File: config.mk
export PLATFORM = asap7
export DESIGN_NAME = uart_tx_framer
export DESIGN_NICKNAME = d
export VERILOG_FILES = /design/src/rtl/uart_tx_framer.sv
export SDC_FILE = /design/constraint.sdc
export NUM_CORES = 1
export LEC_CHECK = 0
export ABC_CLOCK_PERIOD_IN_PS = 340
export BUFFER_PORTS_ARGS = -buffer_cell BUFx2_ASAP7_75t_R
export CAP_MARGIN = 40
export CORE_UTILIZATION = 50
export CORNER = TC
export DETAILED_ROUTE_END_ITERATION = 16
export PLACE_DENSITY = 0.78
export SLEW_MARGIN = 15
export SYNTH_ARGS = -nofsm -noshare
export SYNTH_HDL_FRONTEND = slang
export SYNTH_SLANG_ARGS = --single-unit
export TNS_END_PERCENT = 10
File: constraint.sdc
# times in ps, capacitances in fF
create_clock -name clk -period 340 [get_ports clk]
set_input_delay 68 -clock clk [delete_from_list [all_inputs] [get_ports clk]]
set_output_delay 68 -clock clk [all_outputs]
set_load 2 [all_outputs]
File: src/rtl/uart_tx_framer.sv
// uart_tx_framer: collects a payload byte stream over valid/ready into a
// single buffer, then feeds the UART transmitter one frame
// SOF, LEN, payload..., [CHK], one byte per transmitter completion.
// Optional feature macro: UART_FRAMER_CHECKSUM_EN adds the trailing
// mod-256 checksum byte (LEN plus all payload bytes).
//
// Handshake: a payload byte moves on a rising edge where i_valid and o_ready
// are both high; i_data/i_last are only looked at in that cycle, and
// o_ready depends only on registered state (no combinational path from
// i_valid).
module uart_tx_framer #(
  parameter int         DEPTH = 16,
  parameter logic [7:0] SOF   = 8'hA5
) (
  input  logic       clk,
  input  logic       reset_n,
  input  logic [7:0] i_data,
  input  logic       i_valid,
  input  logic       i_last,
  output logic       o_ready,
  output logic       o_Tx_DV,
  output logic [7:0] o_Tx_Byte,
  input  logic       i_Tx_Active,
  input  logic       i_Tx_Done,
  output logic       o_busy,
  output logic [2:0] dbg_state
);

  localparam int AW = $clog2(DEPTH);
  localparam int CW = AW + 1;
  localparam logic [CW-1:0] LAST_CNT = CW'(DEPTH - 1);

  localparam logic [2:0] COLLECT   = 3'd0;
  localparam logic [2:0] SEND_SOF  = 3'd1;
  localparam logic [2:0] SEND_LEN  = 3'd2;
  localparam logic [2:0] SEND_DATA = 3'd3;
`ifdef UART_FRAMER_CHECKSUM_EN
  localparam logic [2:0] SEND_CHK  = 3'd4;
`endif
  localparam logic [2:0] DONE      = 3'd5;

  // State that follows the last payload byte.
`ifdef UART_FRAMER_CHECKSUM_EN
  localparam logic [2:0] AFTER_DATA = SEND_CHK;
`else
  localparam logic [2:0] AFTER_DATA = DONE;
`endif

  logic [7:0]    mem [DEPTH];
  logic [2:0]    state;
  logic [CW-1:0] wr_cnt;
  logic [CW-1:0] rd_idx;
  logic          issued;
  logic          tx_dv;
  logic [7:0]    tx_byte;
  logic [7:0]    cur_byte;
  logic [7:0]    len_byte;
  logic          accept;
  logic          in_send;
  logic          issue_now;
  logic          done_now;
`ifdef UART_FRAMER_CHECKSUM_EN
  logic [7:0]    chk;
`endif

  assign accept   = i_valid && (state == COLLECT);
  assign len_byte = 8'(wr_cnt);

`ifdef UART_FRAMER_CHECKSUM_EN
  assign in_send = (state == SEND_SOF) || (state == SEND_LEN) ||
                   (state == SEND_DATA) || (state == SEND_CHK);
`else
  assign in_send = (state == SEND_SOF) || (state == SEND_LEN) ||
                   (state == SEND_DATA);
`endif

  // A byte is handed over only when none is outstanding and the UART is idle;
  // a completion pulse only counts while our byte is outstanding.
  assign issue_now = in_send && !issued && !i_Tx_Active;
  assign done_now  = in_send && issued && i_Tx_Done;

  // Select the byte the current send state wants on the line.
  always_comb begin
    cur_byte = 8'h00;
    case (state)
      SEND_SOF:  cur_byte = SOF;
      SEND_LEN:  cur_byte = len_byte;
      SEND_DATA: cur_byte = mem[rd_idx[AW-1:0]];
`ifdef UART_FRAMER_CHECKSUM_EN
      SEND_CHK:  cur_byte = chk;
`endif
      default:   cur_byte = 8'h00;
    endcase
  end

  // Payload buffer write; contents need no reset since wr_cnt bounds reads.
  always_ff @(posedge clk) begin
    if (reset_n && accept) begin
      mem[wr_cnt[AW-1:0]] <= i_data;
    end
  end

  // Frame FSM, per-byte issue/complete handshake and registered TX outputs.
  always_ff @(posedge clk) begin
    if (!reset_n) begin
      state   <= COLLECT;
      wr_cnt  <= '0;
      rd_idx  <= '0;
      issued  <= 1'b0;
      tx_dv   <= 1'b0;
      tx_byte <= 8'h00;
`ifdef UART_FRAMER_CHECKSUM_EN
      chk     <= 8'h00;
`endif
    end else begin
      tx_dv <= 1'b0;
      if (issue_now) begin
        tx_dv   <= 1'b1;
        tx_byte <= cur_byte;
        issued  <= 1'b1;
`ifdef UART_FRAMER_CHECKSUM_EN
        if (state == SEND_LEN || state == SEND_DATA) begin
          chk <= chk + cur_byte;
        end
`endif
      end
      if (done_now) begin
        issued <= 1'b0;
      end
      case (state)
        COLLECT: begin
          if (accept) begin
            wr_cnt <= wr_cnt + 1'b1;
            // A full buffer closes the packet even without i_last.
            if (i_last || wr_cnt == LAST_CNT) begin
              state <= SEND_SOF;
            end
          end
        end
        SEND_SOF: begin
          if (done_now) state <= SEND_LEN;
        end
        SEND_LEN: begin
          if (done_now) state <= SEND_DATA;
        end
        SEND_DATA: begin
          if (done_now) begin
            rd_idx <= rd_idx + 1'b1;
            if (rd_idx + 1'b1 == wr_cnt) begin
              state <= AFTER_DATA;
            end
          end
        end
`ifdef UART_FRAMER_CHECKSUM_EN
        SEND_CHK: begin
          if (done_now) state <= DONE;
        end
`endif
        DONE: begin
          wr_cnt <= '0;
          rd_idx <= '0;
`ifdef UART_FRAMER_CHECKSUM_EN
          chk    <= 8'h00;
`endif
          state  <= COLLECT;
        end
        default: state <= COLLECT;
      endcase
    end
  end

  assign o_ready   = (state == COLLECT);
  assign o_busy    = (state != COLLECT);
  assign o_Tx_DV   = tx_dv;
  assign o_Tx_Byte = tx_byte;
  assign dbg_state = state;

endmodule

After elaboration in Yosys (flattened, before gate mapping)

Memory sizes are Yosys's and may differ from the RTL's. A register that Yosys moved wholly into a read port is not among the register bits.
Cells that the tools add are included.
W data, S select, Z words.

Bits in registers: 23
Memory bits (writable): 128
Input bits: 14
Output and inout bits: 14
Logic and storage cells: 58
Memories: 1

Add/subtract/negate cells: 2
Equal/unequal tests: 12
Muxes and demuxes: 17
Bitwise operators: 1
Reduce and logical (&&, ||, !) cells: 19

Memories:

| name | words | width | read ports | clocked after Yosys merged registers in | wr ports | RTL line | source |
|---|---|---|---|---|---|---|---|
| mem  | 16    | 8     | 1          | 1                                       | 1        | 49       | `logic [7:0] mem [DEPTH];` |

Operators with widths:

| cell                  | count |
|---|---|
| $pmux W8 S3           | 1 |
| $pmux W5 S2           | 2 |
| $mux W3               | 6 |
| $pmux W3 S4           | 1 |
| $add A5 B1 Y5 const B | 2 |
| $mux W5               | 2 |
| $mux W4               | 2 |
| $eq A3 B2 Y1 const B  | 2 |
| $logic_and A1 B1 Y1   | 6 |
| $ne A2 B1 Y1 const B  | 3 |
| $ne A2 B2 Y1 const B  | 3 |
| $reduce_and A6 Y1     | 1 |
| $eq A5 B4 Y1 const B  | 1 |
| $eq A5 B5 Y1          | 1 |
| $reduce_and A2 Y1     | 2 |
| $reduce_bool A2 Y1    | 2 |
| $eq A3 B1 Y1 const B  | 1 |
| $eq A3 B3 Y1 const B  | 1 |
| $logic_not A3 Y1      | 1 |
| $logic_or A1 B1 Y1    | 3 |
| $mux W1               | 3 |
| $reduce_bool A3 Y1    | 1 |
| $logic_not A1 Y1      | 2 |
| $reduce_or A2 Y1      | 1 |
| $not A1 Y1            | 1 |

Depth between registers and ports, before layout

Depth in word-level cells: 9
Mapped depth: 9
Mapped depth without buffers: 5

Worst setup path before layout

Ideal clock, no wire load.

Path kind: reg-to-reg
From: register state[0], in the netlist dbg_state[0]
To: memory mem[3][6]
Library setup time: 18.0 ps
Arrival time: 263.3 ps
Data required time: 322.0 ps
Slack: 58.8 ps
Stages on the path, launching flop included: 10
Clock period less this slack: 281.2 ps
Path through: DFFHQNx1 BUFx6f AND4x1 BUFx6f NAND2x1 OR4x1 BUFx3 BUFx4f NAND2x1 OA21x2

Cells in the longest elaborated chain, start to end: 5

RTL lines:

| item                          | RTL line | source |
|---|---|---|
| start: declaration            | 50       | `logic [2:0] state;` |
| start signal: assignment      | 106      | `state <= COLLECT;` |
| start signal: assignment      | 136      | `state <= SEND_SOF;` |
| start signal: assignment      | 141      | `if (done_now) state <= SEND_LEN;` |
| $logic_not A3 Y1              | 66       | `assign accept = i_valid && (state == COLLECT);` |
| $logic_and A1 B1 Y1           | 66       |  |
| $logic_and A1 B1 Y1           | 98       | `if (reset_n && accept) begin` |
| $mux W1                       | 98       |  |
| $mux W1 (not written as such) | 99       | `mem[wr_cnt[AW-1:0]] <= i_data;` |
| end: declaration              | 49       |  |

No other way between the ends.

Final worst setup path

From: register state[1], in the netlist dbg_state[1]
To: output o_busy

Cells in the longest elaborated chain, start to end: 1

RTL lines:

| item               | RTL line | source |
|---|---|---|
| $reduce_bool A3 Y1 | 173      | `assign o_busy = (state != COLLECT);` |
| end: declaration   | 25       | `output logic o_busy,` |

No other way between the ends.

==> flow_metrics.tcl <==
set metrics [dict create \
    pin_count 28 \
    yosysTopAreaCellShare_pct 41.5 \
    p_seq_share_pct 43.6 \
    areaGrowthSynthToFinish_pct 7.10 \
    clock_skew_ps 6.43 \
    synthTopCellsByArea "DFFHQNx1 42%, AO21x1 9.7%, NOR2x1 7.1%" \
    synth.distinct_cells 34 \
    r2r_setup_slack_ps 57 \
    path_max_fanout 14 \
    antenna_cells 0 \
    hold_depth 2 \
    slew_headroom_pct 60.8 \
    cts_root_buffer "BUFx4" \
    p_sw_uw 426 \
    p_per_area_mw_per_mm2 14400 \
    m2Wirelength_microns 844 \
    first_pass_iters 4 \
    ys_ff_latch 155 \
    fin_crit_ps 313 \
    worstPathArrival_ps 245 \
    hold_viol_final 0 \
    vias 7104 \
    route.detailed.drc 0 \
    fin_total_pwr_uw 1670 \
    fin_crit_sh_pct 92.0 \
    cellLeakagePower_uw 0.118 \
    die_area_sq_um 281 \
    power.internal_uw 1250 \
    synth_warnings 1 \
    path_class "reg2out" \
    drt_wl_total_microns 2080 \
    path_clk_slew_ps 15 \
    synth_cells 848 \
    wl_m3_microns 1040 \
    maxCapViolCount 0 \
    cts_tree "built" \
    clkPwrFrac_pct 34.6 \
    grt-ovfl-total 0 \
    syn_area_per_cell_sq_um 0.128 \
    row_count 54 \
    swShare_pct 25.4 \
    slew_viol_final 0 \
    drive_gt1_share_pct 30.9 \
    rr_worst_depth 6 \
    end_kind "output port" \
    grt_usage_pct 9.09 \
    htreeDepth 4 \
    hp-class "in2reg" \
    die_y_microns 16.8 \
    rsz0062_at_grt "no" \
    cts_resized 0 \
    grt_pass1_wl_microns 3270 \
    hold_slack_ps 20.3 \
    wire_per_inst_microns 2.13 \
    wl_m4_microns 169 \
    clkLatencyLatePin_ps 86 \
    numPortBuffers 27 \
    nets 869 \
    multi_input_area_sq_um 55.1 \
    vias_per_cell 7.29 \
    ant_nets 0 \
    final.setup.tns_ps 0 \
    drt_iter0_drc 131 \
    final_cell_mix "154 x DFFHQNx1, 121 x AO21x1, 88 x NOR2x1" \
    clock_path_buffers 2 \
    fmax_ghz 3.20 \
    start_kind "flop" \
    cts_made_buffers 17 \
    tightest_slew_ps 126 \
    cts_setup_buffers 0 \
    status "complete, no violations" \
    fillCellCount 1059 \
    coreArea_sq_um 214 \
    comb_power_share_pct 21.7 \
    seq_area_frac_synth_pct 41.5 \
    holdBufCountCts 0 \
    clock-sinks 155 \
    synth_area_sq_um 109 \
    grt_max_degree 58 \
    final_common_cell "DFFHQNx1" \
    regArea_sq_um 45.2 \
    synth_nets 862 \
    ir_drop_mv 5.28 \
    cp.required_ps 272 \
    dp_hpwl_microns 1420 \
    die_x_microns 16.8 \
    finalSetupViolCount 0 \
    synth_top_area_cell "DFFHQNx1" \
    grt_pass1_vias 6386 \
    initial_utilization_pct 50.8 \
    gp_congestion 0.592 \
]
[final timing paths]
kind / end / from
setup / recovery: o_busy / dbg_state[1]$_SDFFE_PN0P_
hold / removal: dbg_state[0]$_SDFFE_PN0P_ / reset_n
setup reg to reg: o_Tx_Byte[1]$_SDFFE_PN0P_ / flop
hold reg to reg: mem[12][3]$_DFFE_PP_ / mem[12][3]$_DFFE_PP_
[metal layers]
| metal | part of all wire (%) | global-route usage, % | vias to the layer above |
|---|---|---|---|
| M4 | 8.1 | 2.61 | 22 |
| M1 | - | - | 2861 |
| M7 | 0 | 0 | - |
| M5 | 0.87 | 1.38 | 0 |
| M2 | 41 | 21.5 | 3894 |
| M6 | 0 | 0 | 0 |
| M3 | 50 | 18.6 | 327 |
[Yosys cell counts (all sizes together)]
master,n
DFFHQN,155
AO21,129
NOR2,88
NAND2,85
OA21,67
INV,64
BUF,60
AND2,53
OA211,39
AND3,24
OR3,21
AND4,12
AOI22,8
OR4,8
OAI21,6
AO221,5
OR2,5
XOR2,4
AOI21,3
OA31,3
XNOR2,3
AO22,2
AO32,1
NAND3,1
NOR3,1
OR5,1
[critical path, stage by stage, from the launching register on]
cell,delay [ps]
DFFHQNx1,54
BUFx3,35
AND3x1,34
INVx1,13
BUFx2,23
[cell type report]
type                            instances  share of cell area, %
Clock inverter                          3                  0.450
Timing Repair Buffer                   48                   3.36
Multi-Input combinational cell        569                   47.2
Inverter                               64                   2.40
Sequential cell                       155                   38.8
Clock buffer                           28                   5.08
Tap cell                              108                   2.70
[flip-flops by register name, indices dropped and copies added, names as in the netlist, named ones only]
register / cells
mem: 128
o_Tx_Byte: 8
rd_idx: 5
wr_cnt: 5
dbg_state: 3
issued: 1
o_Tx_DV: 1
[kinds of logic (layout without fill, tap and decap cells)]
group / Yosys count / after routing / synth area share (%)
simple gates: 299 / 299 / 25.0
compound gates: 263 / 263 / 24.6
flops: 155 / 155 / 41.5
buf+inv: 124 / 143 / 7.90
xor+xnor: 7 / 7 / 1.03
[power by group through the flow]
stage                     clock, uW  combinational (uW)  sequential [uW]
after global placement            0                 358              748
after floorplan                   0                 332              738
after global routing            599                 380              733
final                           580                 364              730
after CTS                       581                 364              730
after detailed placement          0                 362              747
[through the flow]
stage                     setup WS [ps]  util (%)  instances  cell area (sq um)
after floorplan                    58.8         -        848                109
after global placement             29.5      51.4        944                110
after detailed placement           26.0      51.4        944                110
after CTS                          27.9      54.4        975                117
after global routing               16.3      54.4        975                117
final                              27.1      54.4        975                117
Note: power is estimated with default switching activity, not from simulation.
